===== config.mk =====
export PLATFORM = asap7
export DESIGN_NAME = keypad_display_multi
export DESIGN_NICKNAME = d
export VERILOG_FILES = /design/src/rtl/keypad_pkg.sv /design/src/rtl/keypad_debounce.sv /design/src/rtl/keypad_display_multi.sv
export SDC_FILE = /design/constraint.sdc
export NUM_CORES = 1
export LEC_CHECK = 0
export BUFFER_PORTS_ARGS = -buffer_cell BUFx2_ASAP7_75t_R
export CORE_MARGIN = 2.5
export CORE_UTILIZATION = 55
export CORNER = BC
export CTS_CLUSTER_DIAMETER = 20
export DETAILED_ROUTE_END_ITERATION = 10
export HOLD_SLACK_MARGIN = 15.0
export PLACE_DENSITY_LB_ADDON = 0.08
export SYNTH_ARGS = -nofsm -noshare
export SYNTH_HDL_FRONTEND = slang
export SYNTH_HIERARCHICAL = 1
export SYNTH_MINIMUM_KEEP_SIZE = 0
export SYNTH_SLANG_ARGS = --single-unit
export TNS_END_PERCENT = 10

===== constraint.sdc =====
# times in ps, capacitances in fF
create_clock -name iCLK -period 540 [get_ports iCLK]
set_clock_uncertainty 20 [all_clocks]
set_input_delay 54 -clock iCLK [delete_from_list [all_inputs] [get_ports iCLK]]
set_output_delay 54 -clock iCLK [all_outputs]
set_load 1 [all_outputs]

===== src/rtl/keypad_pkg.sv =====
// Shared constants and decode helpers for the keypad / display block.
// Key codes, blank nibble, segment and one-hot decoders.
package keypad_pkg;

  localparam logic [3:0] KEY_BS  = 4'd10;
  localparam logic [3:0] KEY_CLR = 4'd11;
  localparam logic [3:0] BLANK   = 4'hF;

  typedef enum logic {
    DB_DISARMED,
    DB_ARMED
  } db_state_e;

  // Active-high {g,f,e,d,c,b,a}; anything not 0-9 is dark.
  function automatic logic [6:0] seg7(input logic [3:0] d);
    logic [6:0] s;
    case (d)
      4'd0:    s = 7'h3F;
      4'd1:    s = 7'h06;
      4'd2:    s = 7'h5B;
      4'd3:    s = 7'h4F;
      4'd4:    s = 7'h66;
      4'd5:    s = 7'h6D;
      4'd6:    s = 7'h7D;
      4'd7:    s = 7'h07;
      4'd8:    s = 7'h7F;
      4'd9:    s = 7'h6F;
      default: s = 7'h00;
    endcase
    return s;
  endfunction

  function automatic logic [3:0] onehot_code(input logic [11:0] v);
    logic [3:0] c;
    c = '0;
    for (int k = 0; k < 12; k++) begin
      if (v[k]) c = 4'(k);
    end
    return c;
  endfunction

  function automatic logic is_onehot(input logic [11:0] v);
    return (v != 12'd0) && ((v & (v - 12'd1)) == 12'd0);
  endfunction

endpackage


===== src/rtl/keypad_debounce.sv =====
// Two-flop synchroniser plus one-hot debounce with release re-arm.
// Emits a single-cycle key_valid and holds the accepted code.
module keypad_debounce
  import keypad_pkg::*;
#(
  parameter logic [15:0] DEBOUNCE_CYC = 16'd50000
) (
  input  logic        clk,
  input  logic        rst_n,
  input  logic [11:0] keys,
  output logic        key_valid,
  output logic [3:0]  key_code
);

  logic [11:0] sync1;
  logic [11:0] sync2;
  db_state_e   state_q;
  db_state_e   state_d;
  logic [15:0] cnt_q;
  logic [15:0] cnt_d;
  logic [3:0]  cand_q;
  logic [3:0]  cand_d;
  logic        valid_q;
  logic        valid_d;
  logic [3:0]  code_q;
  logic [3:0]  code_d;
  logic        single;
  logic        idle;
  logic        last;
  logic [3:0]  code_now;

  // Synchroniser keeps sampling through reset so a held key is
  // already visible (and blocks arming) when reset lifts.
  always_ff @(posedge clk) begin
    sync1 <= keys;
    sync2 <= sync1;
  end

  assign single   = is_onehot(sync2);
  assign idle     = (sync2 == 12'd0);
  assign last     = (cnt_q == DEBOUNCE_CYC - 16'd1);
  assign code_now = onehot_code(sync2);

  always_ff @(posedge clk) begin
    if (!rst_n) begin
      state_q <= DB_DISARMED;
      cnt_q   <= '0;
      cand_q  <= '0;
      valid_q <= 1'b0;
      code_q  <= '0;
    end else begin
      state_q <= state_d;
      cnt_q   <= cnt_d;
      cand_q  <= cand_d;
      valid_q <= valid_d;
      code_q  <= code_d;
    end
  end

  always_comb begin
    state_d = state_q;
    cnt_d   = cnt_q;
    cand_d  = cand_q;
    valid_d = 1'b0;
    code_d  = code_q;
    unique case (state_q)
      DB_DISARMED: begin
        if (idle) begin
          if (last) begin
            state_d = DB_ARMED;
            cnt_d   = '0;
          end else begin
            cnt_d = cnt_q + 16'd1;
          end
        end else begin
          cnt_d = '0;
        end
      end
      DB_ARMED: begin
        if (single) begin
          if (cnt_q != 16'd0 && code_now == cand_q) begin
            if (last) begin
              valid_d = 1'b1;
              code_d  = code_now;
              state_d = DB_DISARMED;
              cnt_d   = '0;
            end else begin
              cnt_d = cnt_q + 16'd1;
            end
          end else begin
            cand_d = code_now;
            cnt_d  = 16'd1;
          end
        end else begin
          cnt_d = '0;
        end
      end
      default: begin
        state_d = DB_DISARMED;
        cnt_d   = '0;
      end
    endcase
  end

  assign key_valid = valid_q;
  assign key_code  = code_q;

endmodule


===== src/rtl/keypad_display_multi.sv =====
// N-digit keypad entry buffer with multiplexed 7-segment scan.
// Digit 0 is the rightmost; new digits enter from the right.
module keypad_display_multi
  import keypad_pkg::*;
#(
  parameter int          N_DIGITS       = 8,
  parameter logic [15:0] DEBOUNCE_CYC   = 16'd50000,
  parameter logic [15:0] SCAN_DIV       = 16'd10000,
  parameter int          ENTRY_MODE     = 0,
  parameter int          COM_ACTIVE_LOW = 1,
  parameter int          SEG_ACTIVE_LOW = 0
) (
  input  logic                            iCLK,
  input  logic                            nRST,
  input  logic [11:0]                     iKeypad,
  output logic [N_DIGITS-1:0]             oS_COM,
  output logic [7:0]                      oS_ENS,
  output logic                            oKeyValid,
  output logic [3:0]                      oKeyCode,
  output logic [$clog2(N_DIGITS+1)-1:0]   oCount,
  output logic                            oOverflow
);

  localparam int CW = $clog2(N_DIGITS + 1);
  localparam int IW = $clog2(N_DIGITS);
  localparam logic [CW-1:0] FULL = CW'(N_DIGITS);
  localparam logic [IW-1:0] LAST = IW'(N_DIGITS - 1);
  localparam logic [N_DIGITS-1:0] COM_OFF =
    (COM_ACTIVE_LOW != 0) ? '1 : '0;
  localparam logic [7:0] SEG_OFF =
    (SEG_ACTIVE_LOW != 0) ? 8'hFF : 8'h00;

  logic                key_valid;
  logic [3:0]          key_code;
  logic [3:0]          dig_q [N_DIGITS];
  logic [3:0]          dig_d [N_DIGITS];
  logic [CW-1:0]       count_q;
  logic [CW-1:0]       count_d;
  logic                ovf_q;
  logic                ovf_d;
  logic                is_digit;
  logic                full;
  logic [IW-1:0]       idx_q;
  logic [15:0]         div_q;
  logic [N_DIGITS-1:0] sel;
  logic [7:0]          seg;
  logic [N_DIGITS-1:0] com_q;
  logic [7:0]          ens_q;

  keypad_debounce #(
    .DEBOUNCE_CYC (DEBOUNCE_CYC)
  ) u_debounce (
    .clk       (iCLK),
    .rst_n     (nRST),
    .keys      (iKeypad),
    .key_valid (key_valid),
    .key_code  (key_code)
  );

  assign is_digit = (key_code <= 4'd9);
  assign full     = (count_q == FULL);

  always_comb begin
    dig_d   = dig_q;
    count_d = count_q;
    ovf_d   = 1'b0;
    unique case (1'b1)
      key_valid && is_digit && (!full || ENTRY_MODE != 0): begin
        for (int i = N_DIGITS - 1; i > 0; i--) dig_d[i] = dig_q[i-1];
        dig_d[0] = key_code;
        count_d  = full ? count_q : count_q + 1'b1;
      end
      key_valid && is_digit && full && ENTRY_MODE == 0: begin
        ovf_d = 1'b1;
      end
      key_valid && key_code == KEY_BS && count_q != '0: begin
        for (int i = 0; i < N_DIGITS - 1; i++) dig_d[i] = dig_q[i+1];
        dig_d[N_DIGITS-1] = BLANK;
        count_d = count_q - 1'b1;
      end
      key_valid && key_code == KEY_CLR: begin
        for (int i = 0; i < N_DIGITS; i++) dig_d[i] = BLANK;
        count_d = '0;
      end
      default: ;
    endcase
  end

  // Select and segments come from the same registered index, so the
  // scan reads the buffer as it was before any same-cycle update.
  always_comb begin
    sel = {{(N_DIGITS-1){1'b0}}, 1'b1} << idx_q;
    seg = {1'b0, seg7(dig_q[idx_q])};
  end

  always_ff @(posedge iCLK) begin
    if (!nRST) begin
      for (int i = 0; i < N_DIGITS; i++) dig_q[i] <= BLANK;
      count_q <= '0;
      ovf_q   <= 1'b0;
      idx_q   <= '0;
      div_q   <= '0;
      com_q   <= COM_OFF;
      ens_q   <= SEG_OFF;
    end else begin
      dig_q   <= dig_d;
      count_q <= count_d;
      ovf_q   <= ovf_d;
      if (div_q == SCAN_DIV - 16'd1) begin
        div_q <= '0;
        idx_q <= (idx_q == LAST) ? '0 : idx_q + 1'b1;
      end else begin
        div_q <= div_q + 16'd1;
      end
      com_q <= (COM_ACTIVE_LOW != 0) ? ~sel : sel;
      ens_q <= (SEG_ACTIVE_LOW != 0) ? ~seg : seg;
    end
  end

  assign oS_COM    = com_q;
  assign oS_ENS    = ens_q;
  assign oKeyValid = key_valid;
  assign oKeyCode  = key_code;
  assign oCount    = count_q;
  assign oOverflow = ovf_q;

endmodule

Yosys cells after proc, flatten, opt, wreduce, memory -nomap -nowiden
Memories as Yosys holds them, arrays and structs flattened. A register that Yosys moved wholly into a read port is not among the register bits.
Index checks and enable logic that the tools add are counted.
{ "classes": {"n_addsub": 6, "multipliers": 0, "div": 0, "n_lt_le_gt_ge": 2, "eq_ne": 8, "shift": 1, "n_mux": 30, "bitwise": 6, "n_reduce_logical": 21} }
{ "ops": {"columns": ["operator", "count"], "rows": [
  ["case mux 32 bit (3 select lines)", 1],
  ["two-way mux 16 bit", 4],
  ["adder 16 x 1 -> 16 bit, second input constant", 2],
  ["case mux 16 bit (2 select lines)", 1],
  ["two-way mux 4 bit", 7],
  ["logical NOT 12 bit", 2],
  ["== test 16 x 14 -> 1 bit, second input constant", 1],
  ["== test 16 bit, second input constant", 1],
  ["nonzero test 16 bit", 1],
  ["two-way mux 3 bit", 5],
  ["AND 12 bit", 1],
  ["binary-select mux 4 bit (select 3 bit)", 1],
  ["== test 4 bit, second input constant", 3],
  ["case mux 4 bit (3 select lines)", 1],
  ["nonzero test 12 bit", 1],
  ["subtractor 12 x 1 -> 12 bit, second input constant", 1],
  ["logical AND 1 bit", 8],
  ["NOT 8 bit", 1],
  ["AND reduction 4 bit", 2],
  ["left shift 1 x 3 -> 8 bit, first input constant", 1],
  ["two-way mux 1 bit", 7],
  ["adder 4 x 1 -> 4 bit, second input constant", 1],
  ["== test 4 bit", 1],
  [">= comparator 4 bit, second input constant", 1],
  ["15 further kinds", 19]
]} }
{ "totals": {"register_bits": 115, "latch_bits": 0, "mem_bits_rw": 0, "mem_bits_ro": 112, "output_inout_bits": 26, "wordCells": 96, "mem_count": 1} }
{ "memory_table": {"columns": ["name", "words", "width", "read_ports", "rd_clocked_by_memory_dff", "write_ports", "line_no", "rtl"], "rows": [
  ["(no name shown)", 16, 7, 1, 1, 0, "keypad_pkg.sv:17", "case (d)"]
]} }

Depth between registers and ports, before layout
Gate-level depths: netlist (run 1).
{ "depth": {"depth_word": 16, "mapped_depth": 9, "mapped_depth_nobuf": 7} }

Hierarchy
Netlist (run 1), hierarchy kept.
{ "modules_own_cells": {"columns": ["mod", "instances", "cells_each", "area_each_um2"], "rows": [
  ["keypad_display_multi", 1, 471, 57.256],
  ["keypad_debounce", 1, 221, 29.991]
]} }

Worst setup path after synthesis (run 1)
Ideal clock, no wire load.
{ "synth_path": {"path_type": "register -> register", "from": "register u_debounce.cnt_q[0]", "to": "register u_debounce.cnt_q[15]", "setup_ps": 14.9, "arrival_ps": 260.5, "required_ps": 505.1, "setup_slack_ps": 244.6, "stages_incl_launch_ff": 8, "synth_period_minus_slack_ps": 295.4, "cell_sequence": "DFFHQNx1 > OR4x2 > OR5x1 > OR4x1 > OR2x2 > OR4x1 > XOR2x2 > AND2x4"} }
{ "synth_between": {"elab_chain_len": 5} }
{ "synth_lines": {"columns": ["item", "line_no", "rtl"], "rows": [
  ["start: declaration", "keypad_debounce.sv:19", "logic [15:0] cnt_q;"],
  ["start signal: assignment", "keypad_debounce.sv:53", "cnt_q <= cnt_d;"],
  ["adder 16 x 1 -> 16 bit (tied with other cells)", "keypad_debounce.sv:73, keypad_debounce.sv:88", null],
  ["two-way mux 16 bit or logical AND 1 bit (tied branches)", "keypad_debounce.sv:69, keypad_debounce.sv:82, keypad_debounce.sv:81", null],
  ["two-way mux 16 bit", "keypad_debounce.sv:81", "if (cnt_q != 16'd0 && code_now == cand_q) begin"],
  ["two-way mux 16 bit", "keypad_debounce.sv:80", "if (single) begin"],
  ["case mux 16 bit (2 select lines) (*)", "keypad_debounce.sv:66", "unique case (state_q)"]
]} }
Every way passes the cells marked *; elsewhere a longest branch is shown, timed or not.
A chain may end at the register's enable or synchronous reset.

Worst setup path in the final report (run 1)
{ "layout_path": {"from": "register u_debounce.code_q[3], in the netlist u_debounce/key_code[3]", "to": "register count_q[3], in the netlist oCount[3]"} }
{ "layout_between": {"elab_chain_len": 5} }
{ "layout_lines": {"columns": ["item", "line_no", "rtl"], "rows": [
  ["start: declaration", "keypad_debounce.sv:25", "logic [3:0] code_q;"],
  ["start signal: assignment", "keypad_debounce.sv:56", "code_q <= code_d;"],
  ["less-or-equal comparator 4 bit or == test 4 bit (tied branches)", "keypad_display_multi.sv:60, keypad_display_multi.sv:76", null],
  ["logical AND 1 bit, on equally long branches (2 in series)", "keypad_display_multi.sv:68, keypad_display_multi.sv:76", null],
  ["!= test 2 bit (no source line) or nonzero test 3 bit (tied branches)", null, null],
  ["AND reduction 2 bit (no source line)", null, null],
  ["end signal: assignment", "keypad_display_multi.sv:107", "count_q <= count_d;"],
  ["end: declaration", "keypad_display_multi.sv:37", "logic [CW-1:0] count_q;"]
]} }
Parallel ways exist; a longest one is shown, timed or not.

==> results by group, run 1 <==
STA
  – Final setup margin: 211 ps
  – Worst Tran Pin Value: 179 ps
  – Fin crit share: 60.9%
  – Fmax: 3040 MHz
  – Final Hold Viols: 0
  – Pins Over Slew Limit: 0
  – Max_slew headroom: 44.0%
  – Final setup fails: 0
  – Minimum clock period: 329 ps
  – Hold_ws: 17.7 ps
  – RSZ-0062 raised after global routing: false
  – TNS Setup: 0 ps

Power
  – Leak: 66.8 nW
  – Sw Ratio: 23.0%
  – Internal power: 0.622 mW
  – Switching power: 0.186 mW
  – Reg power frac: 42.5%
  – Total power draw: 0.808 mW
  – Clock share of power: 53.9%
  – Comb pwr share: 3.6%
  – Pwr dens: 8020 nW/um2
  – Peak supply drop: 2.85 mV

Critical path
  – CP arrival: 362 ps
  – Critical path class: reg2reg
  – Startpoint Class: flip-flop
  – Reg-to-Reg Start: u_debounce/key_code[3]
  – CP max stage delay: 75 ps
  – Highest-delay cell along the critical path: OR4x1
  – CP most frequent cell: INVx1
  – Setup slack, reg-to-reg: 211 ps
  – CP Max Fanout: 33
  – Critical path cell sequence: INVx1 -> INVx1 -> OR4x1 -> AND2x4 -> NAND2x2 -> AND5x1 -> OA21x2
  – CP endpoint kind: flip-flop
  – Critical path data required time: 573 ps
  – Crit path launch: u_debounce/key_code[3]
  – Worst r2r dst: oCount[3]
  – R2R cell count: 7

Finish
  – Final cell count without fillers: 878
  – Nets@finish: 789
  – Ant. Diodes: 0
  – Area growth from synthesis to layout: 15.5%
  – Most common cell after layout, fill and taps aside: DFFHQNx1
  – Most frequent cells in the layout: 121 x DFFHQNx1, 99 x BUFx2, 92 x AND3x1, 78 x INVx1, 54 x NAND2x1
  – Core Util, Final: 66.2%
  – Final instance area: 101 um2
  – Share of cells above drive strength 1: 32.7%

Floorplan
  – Core Area: 152 um2
  – Row count: 45
  – Die ar.: 310 um2
  – Initial Util: 57.3%
  – I/O pins: 40
  – Die W: 17.6 um
  – Chip height: 17.6 um

Run status
  – Status: complete, no violations

Global route
  – Gr usage total: 6.69%
  – First-pass GRT wire length: 2.74 mm
  – Pin count of the biggest net entering global routing: 55
  – Grt total ovfl: 0
  – Number of global-route vias before repair: 5906

Routing
  – 1st-pass router iterations: 4
  – Vias: 6212
  – Number of routed nets with antenna violations: 0
  – Final wirelength: 1.69 mm
  – Wirelength per Cell: 1.93 um
  – Routed vias/inst: 7.08
  – 1st-iter DRT viols: 178
  – Drt drc: 0

Placed design
  – Final GP Congestion: 0.553
  – Placed Cells: 786
  – Count of input and output buffers: 38
  – DPL Wire Length: 1.09 mm
  – Worst slack, placed: 210 ps
  – Placed Instance Area: 89.9 um2

CTS
  – # resized after CTS: 0
  – Max H-tree Level: 4
  – CTS Sinks: 121
  – Worst-skew pair later-pin latency: 62 ps
  – Clock buffer depth: 2
  – Clock-pin slew on the worst setup and hold paths: 12 ps
  – Num CTS Buffers: 17
  – CTS tree: built
  – Clk root buf: BUFx4

Run
  – Max cap viols: 0

Logic synthesis
  – Library cells used by synthesis: 42
  – Register area share after synthesis: 40.4%
  – Avg Inst Size Synth: 0.126 um2
  – Gate Count Post-Synth: 692
  – Synthesis Warnings: 33
  – Synthesized area: 87.2 um2
  – Number of synthesized register bits: 121
  – Syn nets: 706

Hold path
  – Hold EP: u_debounce/sync2[2]
  – Hold depth: 2
  – Min-delay worst type: reg2reg
  – Hold_sp: u_debounce/sync1[2]
## power groups by stage
stage | sequential [mW] | combinational (mW) | clock, mW
3_3_place_gp | 0.354 | 0.0184 | 0
2_1_floorplan | 0.353 | 0.0155 | 0
6_report | 0.344 | 0.0288 | 0.436
3_5_place_dp | 0.354 | 0.0185 | 0
4_1_cts | 0.343 | 0.0279 | 0.438
5_1_grt | 0.343 | 0.0300 | 0.451
## critical path, delay by kind of cell, from the launching register on
family                 cells  cell delay (ps)
and+or+nand+nor            4              210
buffers and inverters      2               35
DFF                        1               34
AOI/OAI and AO/OA          1               16
## cells by family after synthesis
| kind of cell | Yosys count | synth area share, % |
|---|---|---|
| and+or+nand+nor | 291 | 31.0 |
| AOI/OAI and AO/OA | 151 | 19.0 |
| DFF | 121 | 40.4 |
| buffers and inverters | 117 | 7.52 |
| xor gates and xnor gates | 10 | 1.84 |
| adders and majority gates | 1 | 0.150 |
| other | 1 | 0.0501 |
## state kept, by name, summed over array words and instances, names as in the netlist
| register | flops |
|---|---|
| u_debounce/key_valid | 1 |
| oS_COM | 8 |
| oCount | 4 |
| u_debounce/state_q | 1 |
| u_debounce/cnt_q | 16 |
| u_debounce/cand_q | 4 |
| dig_q | 32 |
| oOverflow | 1 |
| div_q | 16 |
| u_debounce/key_code | 4 |
| u_debounce/sync1 | 12 |
| oS_ENS | 7 |
| u_debounce/sync2 | 12 |
| idx_q | 3 |
## layout make-up
class	count	area, um2
clock buffer	22	4.78
clock inverter	10	1.76
fill	714	51.4
inverter	80	3.53
multi-input combinational	453	45.4
sequential	121	35.3
tap	90	2.62
tie	1	0.0437
timing repair buffer	101	7.41
## layer usage
layer	vias up	GRT usage (%)	part of all wire, %	routed length (um)
M3	259	14.6	53	894
M4	30	2.38	6.7	113
M6	0	0	0	0
M7	-	0	0	0
M5	0	1.63	1.7	28
M2	3360	13.6	39	654
M1	2563	-	-	-
## worst max path at each step
stage                                      end  slack, ps  cells after the start
final                                oCount[3]        211                      7
after detailed placement             oCount[3]        210                      7
after floorplan           u_debounce/cnt_q[15]        245                      7
after global routing                 oCount[3]        201                      7
after global placement               oCount[3]        217                      7
after CTS                            oCount[3]        213                      7
## cell usage after synthesis, drive strengths merged
cell type  count  area [um2]
OR5            7       0.816
OA21          15        1.53
AO21          50        4.37
TIELO          1      0.0437
AO32           4       0.467
OR3           17        1.56
AOI221         2       0.408
AND4          22        2.27
AOI211         1       0.175
NOR3           1       0.160
XNOR2          4       0.642
BUF           37        3.03
AO221          9        1.31
MAJ            1       0.131
OAI21         33        3.85
AND3          92        8.05
OR2           15        1.34
NAND2         55        4.87
OA211         25        2.92
OR4           12        1.25
AOI21          6       0.700
OA22           3       0.437
DFFHQN       121        35.3
AOI22          2       0.292
NAND3          4       0.642
NOR2          16        1.40
AND2          46        4.20
AO22           1       0.131
XOR2           6       0.962
INV           80        3.53
AND5           4       0.467
## what timing repair did
action                                 4_1_cts  5_1_grt
setup buffers                                0        0
endpoints found under the hold margin       24        0
hold buffers                                60        0
Note: power is estimated with default switching activity, not from simulation.
==> inputs of run 2 (changes only) <==
- ABC_AREA: not set -> 1
- clock period: 540 -> 330 ps (I/O delays scaled with it)
==> results by group, run 2 <==
Finish
  – Most common cell after layout, fill and taps aside: INVx1
  – Area growth from synthesis to layout: 17.5%
  – Ant. Diodes: 0
  – FF/Latch Area: 35.3 um2
  – Nets@finish: 866
  – Most frequent cells in the layout: 137 x INVx1, 126 x BUFx2, 121 x DFFHQNx1, 72 x AO21x1, 71 x NAND2x1
  – Max reg flops: 32
  – Final instance area: 109 um2
  – Footprint of the multi-input gates: 48.1 um2
  – Share of cells above drive strength 1: 31.8%
  – Top reg by flops: dig_q
  – Filler Cells Inserted: 797
  – Top flop regs: dig_q x32, div_q x16, u_debounce/cnt_q x16

Routing
  – Number of routed nets with antenna violations: 0
  – 1st-pass router iterations: 5
  – 1st-iter DRT viols: 126
  – Drt drc: 0
  – Final wirelength: 1.66 mm
  – Top layer used by detailed routing: M5
  – DR WL M3: 879 um
  – Routed vias/inst: 6.37
  – Vias: 6113
  – Wirelength per Cell: 1.73 um
  – M2 WL: 655 um
  – M4 WL: 102 um

STA
  – Worst Tran Pin Value: 118 ps
  – Final setup fails: 0
  – Minimum clock period: 284 ps
  – RSZ-0062 raised after global routing: false
  – Fin crit share: 86.1%
  – Max_slew headroom: 63.1%
  – Final setup margin: 45.8 ps
  – Fmax: 3520 MHz
  – Final Hold Viols: 0
  – Pins Over Slew Limit: 0
  – TNS Setup: 0 ps

Power
  – Comb pwr share: 4.4%
  – Pwr dens: 12400 nW/um2
  – Leak: 69.7 nW
  – Switching power: 0.313 mW
  – Internal power: 1.04 mW
  – Reg power frac: 41.6%
  – Clock share of power: 54.0%
  – Sw Ratio: 23.2%
  – Peak supply drop: 4.81 mV

Logic synthesis
  – Register area share after synthesis: 38.0%
  – Largest area contributor in the netlist: DFFHQNx1
  – Synthesized area: 92.8 um2
  – Avg Inst Size Synth: 0.127 um2
  – Number of synthesized register bits: 121
  – Most used DFF post-synth: DFFHQNx1
  – Top cell type's share of synthesized area: 38.0%
  – Syn nets: 742
  – Synth area leaders: DFFHQNx1 38%, AO21x1 6.8%, NAND2x1 6.7%
  – Leading cell type by number of instances after synthesis: INVx1
  – Gate Count Post-Synth: 728
  – Synthesis Warnings: 33
  – Most instantiated cells after synthesis: 137 x INVx1, 121 x DFFHQNx1, 72 x AO21x1
  – Library cells used by synthesis: 39
  – Asr flop ratio synth: 0%

Critical path
  – CP endpoint kind: flip-flop
  – CP most frequent cell: NOR2x2
  – Critical path data required time: 363 ps
  – CP max stage delay: 41 ps
  – Startpoint Class: flip-flop
  – Critical path class: reg2reg
  – CP Max Fanout: 36
  – CP arrival: 317 ps
  – Highest-delay cell along the critical path: INVx3
  – Critical path cell sequence: INVx1 -> INVx2 -> NOR2x2 -> NAND3x1 -> NOR2x2 -> NOR2x2 -> AND2x4 -> INVx3 -> OA21x2 -> NAND2x1

Global route
  – Gr usage total: 6.46%
  – First-pass GRT wire length: 2.77 mm
  – Pin count of the biggest net entering global routing: 37
  – Grt total ovfl: 0
  – Number of global-route vias before repair: 5983

CTS
  – Clk root buf: BUFx4
  – Clock buffer depth: 2
  – Worst-skew pair later-pin latency: 63 ps
  – Max H-tree Level: 4
  – Num CTS Buffers: 17
  – Clock-pin slew on the worst setup and hold paths: 12 ps
  – CTS tree: built
  – CTS Sinks: 121

Floorplan
  – Initial Util: 56.6%
  – Die ar.: 324 um2
  – Chip height: 18.0 um
  – Die W: 18.0 um
  – Row count: 47
  – Core Area: 164 um2
  – I/O pins: 40

Hold path
  – Min-delay worst type: reg2reg

Placed design
  – Worst slack, placed: 50.3 ps
  – Placed Instance Area: 96.2 um2
  – Count of input and output buffers: 38
  – DPL Wire Length: 1.08 mm
  – Final GP Congestion: 0.525

Run status
  – Status: complete, no violations

Run
  – Max cap viols: 0
-- run 2: kinds of logic after synthesis --
kind of cell	synth area share, %
other	0.0471
AO/OA/AOI/OAI	23.2
buffers and inverters	10.0
flip-flops	38.0
AND/OR/NAND/NOR	25.4
XOR/XNOR	3.30
-- run 2: layout make-up --
type	count	area share (%)
clock buffer	21	4.51
clock inverter	11	1.42
inverter	147	6.04
multi-input combinational	432	44.2
sequential	121	32.4
tap	94	2.51
tie	1	0.0401
timing repair buffer	132	8.96
-- run 2: path summary, 6_finish.rpt --
path         depth (start not counted)   endpoint  slack [ps]              startpoint
max                                 10  dig_q[15]          46  u_debounce/key_code[3]
min                                  1  dig_q[26]          15               dig_q[26]
max reg2reg                         10  dig_q[15]          46  u_debounce/key_code[3]
min reg2reg                          1  dig_q[26]          15               dig_q[26]
-- run 2: metal layers --
| layer | GRT usage (%) | up-vias |
|---|---|---|
| M1 | - | 2568 |
| M2 | 13.3 | 3296 |
| M3 | 14.1 | 210 |
| M4 | 2.31 | 39 |
| M5 | 1.40 | 0 |
| M6 | 0 | 0 |
| M7 | 0 | - |
-- run 2: metrics by stage --
step / utilization (%) / total power [mW] / instances / hold slack [ps]
5_1_grt: 66.6 / 1.38 / 959 / 16.3
3_3_place_gp: 58.7 / 0.613 / 839 / 8.22
4_1_cts: 66.6 / 1.35 / 959 / 15.3
3_5_place_dp: 58.7 / 0.614 / 839 / 8.38
2_1_floorplan: - / 0.607 / 728 / 3.80
6_report: 66.6 / 1.35 / 959 / 15.2
-- run 2: critical path: cells and delay by family, from the launching register on --
family                 cells  cell delay, ps
and+or+nand+nor            6             103
buffers and inverters      3              69
DFF                        1              39
AOI/OAI and AO/OA          1              28
-- run 2: repair_timing --
action / 4_1_cts / 5_1_grt
hold buffers: 88 / 0
gates resized for setup: 0 / 0
hold endpoints to repair: 55 / 0
setup buffers: 0 / 0
-- run 2: power by group through the flow --
stage / Clock (mW) / Sequential (mW) / Combinational [mW]
3_5_place_dp: 0 / 0.578 / 0.0353
4_1_cts: 0.735 / 0.561 / 0.0577
2_1_floorplan: 0 / 0.578 / 0.0293
3_3_place_gp: 0 / 0.578 / 0.0348
6_report: 0.730 / 0.562 / 0.0596
5_1_grt: 0.753 / 0.561 / 0.0624
==> inputs of run 3 (changes only) <==
--- a/config.mk
+++ b/config.mk
@@ -9,3 +9,2 @@
 export BUFFER_PORTS_ARGS = -buffer_cell BUFx2_ASAP7_75t_R
-export CORE_MARGIN = 2.5
 export CORE_UTILIZATION = 55
==> constraint.sdc (replaced) <==
# times in ps, capacitances in fF
create_clock -name iCLK -period 270 [get_ports iCLK]
set_clock_uncertainty 20 [all_clocks]
set_input_delay 27 -clock iCLK [delete_from_list [all_inputs] [get_ports iCLK]]
set_output_delay 27 -clock iCLK [all_outputs]
set_load 5 [all_outputs]
==> results by group, run 3 (synthesis results as in run 2) <==
Run status
  – Status: complete, no violations

Finish
  – Filler Cells Inserted: 787
  – Share of cells above drive strength 1: 34.7%
  – Max reg flops: 32
  – Top reg by flops: dig_q
  – Final instance area: 112 um2
  – Most common cell after layout, fill and taps aside: BUFx2
  – Top flop regs: dig_q x32, div_q x16, u_debounce/cnt_q x16
  – Area growth from synthesis to layout: 20.3%
  – Ant. Diodes: 0
  – Nets@finish: 898
  – Most frequent cells in the layout: 139 x BUFx2, 137 x INVx1, 118 x DFFHQNx1, 72 x AO21x1, 71 x NAND2x1

STA
  – Fmax: 3800 MHz
  – Fin crit share: 97.3%
  – Pins Over Slew Limit: 0
  – RSZ-0062 raised after global routing: true
  – Max_slew headroom: 70.6%
  – Hold_ws: 15.4 ps
  – Final Hold Viols: 0
  – Worst Tran Pin Value: 94.2 ps
  – Final setup fails: 0
  – Minimum clock period: 263 ps

CTS
  – Num CTS Buffers: 17
  – Clock buffer depth: 2
  – CTS tree: built
  – CTS Sinks: 121
  – Max H-tree Level: 4
  – Clk root buf: BUFx4
  – Clock-pin slew on the worst setup and hold paths: 12 ps
  – Worst-skew pair later-pin latency: 62 ps

Critical path
  – R2R cell count: 14
  – Worst r2r dst: u_debounce/cand_q[1]
  – Critical path data required time: 302 ps
  – Reg-to-Reg Start: u_debounce/sync2[5]
  – Critical path cell sequence: NAND2x2 -> NOR2x1 -> NAND2x2 -> INVx2 -> NAND2x1 -> NAND2x1 -> NOR2x1 -> NAND2x1 -> NOR2x1 -> INVx1 -> AOI21x1 -> BUFx3 -> OAI21x1 -> NOR2x1
  – Startpoint Class: flip-flop
  – Highest-delay cell along the critical path: DFFHQNx1
  – CP Max Fanout: 6
  – CP max stage delay: 48 ps
  – Critical path class: reg2reg
  – CP most frequent cell: NOR2x1
  – Setup slack, reg-to-reg: 7 ps
  – CP arrival: 295 ps
  – CP endpoint kind: flip-flop

Global route
  – Grt total ovfl: 0
  – M3 Use GR: 21.9%
  – Pin count of the biggest net entering global routing: 35
  – Number of global-route vias before repair: 6197
  – M2 GRT Util: 19.3%
  – First-pass GRT wire length: 2.84 mm
  – GRT Max-Usage Layer: M3
  – Gr usage total: 9.58%
  – GR Util M4: 2.78%

Floorplan
  – Die W: 15.0 um
  – Die ar.: 225 um2
  – Row count: 47
  – Initial Util: 56.4%
  – Core Area: 164 um2
  – Chip height: 15.0 um
  – I/O pins: 40

Run
  – Max cap viols: 0

Routing
  – 1st-pass router iterations: 4
  – 1st-iter DRT viols: 140
  – Routed vias/inst: 6.40
  – Number of routed nets with antenna violations: 0
  – Drt drc: 0
  – Vias: 6339
  – Final wirelength: 1.69 mm
  – Wirelength per Cell: 1.71 um

Hold path
  – Min-delay worst type: reg2reg
  – Hold depth: 1
  – Hold EP: dig_q[26]
  – Hold_sp: dig_q[26]

Power
  – Peak supply drop: 5.80 mV
  – Pwr dens: 14400 nW/um2
  – Leak: 72.5 nW

Placed design
  – Placed Instance Area: 97.6 um2
  – Final GP Congestion: 0.549
  – DPL Wire Length: 1.05 mm
  – Count of input and output buffers: 38
run 3: worst max path at each step:
stage | startpoint | to | cells past startpoint
after detailed placement | u_debounce/sync2[3] | u_debounce/cand_q[2] | 14
after floorplan | u_debounce/sync2[11] | u_debounce/cnt_q[10] | 12
final | u_debounce/sync2[5] | u_debounce/cand_q[1] | 14
after global placement | u_debounce/sync2[3] | u_debounce/cand_q[2] | 14
after global routing | u_debounce/sync2[11] | u_debounce/cnt_q[4] | 12
after CTS | u_debounce/sync2[3] | u_debounce/cand_q[2] | 14
run 3: layout make-up:
cell class                      instances  area, um2  area share, %
Tap cell                               94       2.74           2.46
Clock buffer                           20       4.48           4.01
Inverter                              147       6.59           5.90
Tie cell                                1     0.0437         0.0392
Clock inverter                         12       1.82           1.63
Sequential cell                       121       35.3           31.6
Multi-Input combinational cell        432       48.2           43.2
Timing Repair Buffer                  164       12.4           11.1
run 3: metrics by stage:
stage	setup TNS (ps)	util, %	setup slack [ps]	std cells	power [mW]
finish	0	67.9	7.17	991	1.61
global route	-1.29	67.9	-0.654	991	1.64
CTS	0	67.7	5.06	988	1.61
detailed placement	0	59.4	3.29	855	0.752
global placement	0	59.4	8.57	855	0.751
floorplan	0	-	14.5	728	0.743
run 3: worst max-delay path: cells and delay by family, from the launching register on:
| family | cells | cell delay, ps |
|---|---|---|
| buf+inv | 3 | 40 |
| simple gates | 9 | 112 |
| compound gates | 2 | 30 |
| flops | 1 | 48 |
run 3: report_power, final:
group	switching [mW]	leakage, nW	internal [mW]
Clock	0.339	5.30	0.506
Sequential	0.00743	18.1	0.679
Combinational	0.0396	49.1	0.0410
run 3: layer usage:
layer | routed length, um | up-vias | share of wire, %
M1 | - | 2632 | -
M2 | 621 | 3414 | 37
M3 | 936 | 261 | 55
M4 | 109 | 32 | 6.4
M5 | 27 | 0 | 1.6
M6 | 0 | 0 | 0
M7 | 0 | - | 0
run 3: repair_timing:
item                       in CTS  in global routing
setup buffers                   0                  3
resized for setup               0                  4
hold endpoints to repair       56                  0
hold buffers                  101                  0
setup endpoints to repair       0                  8
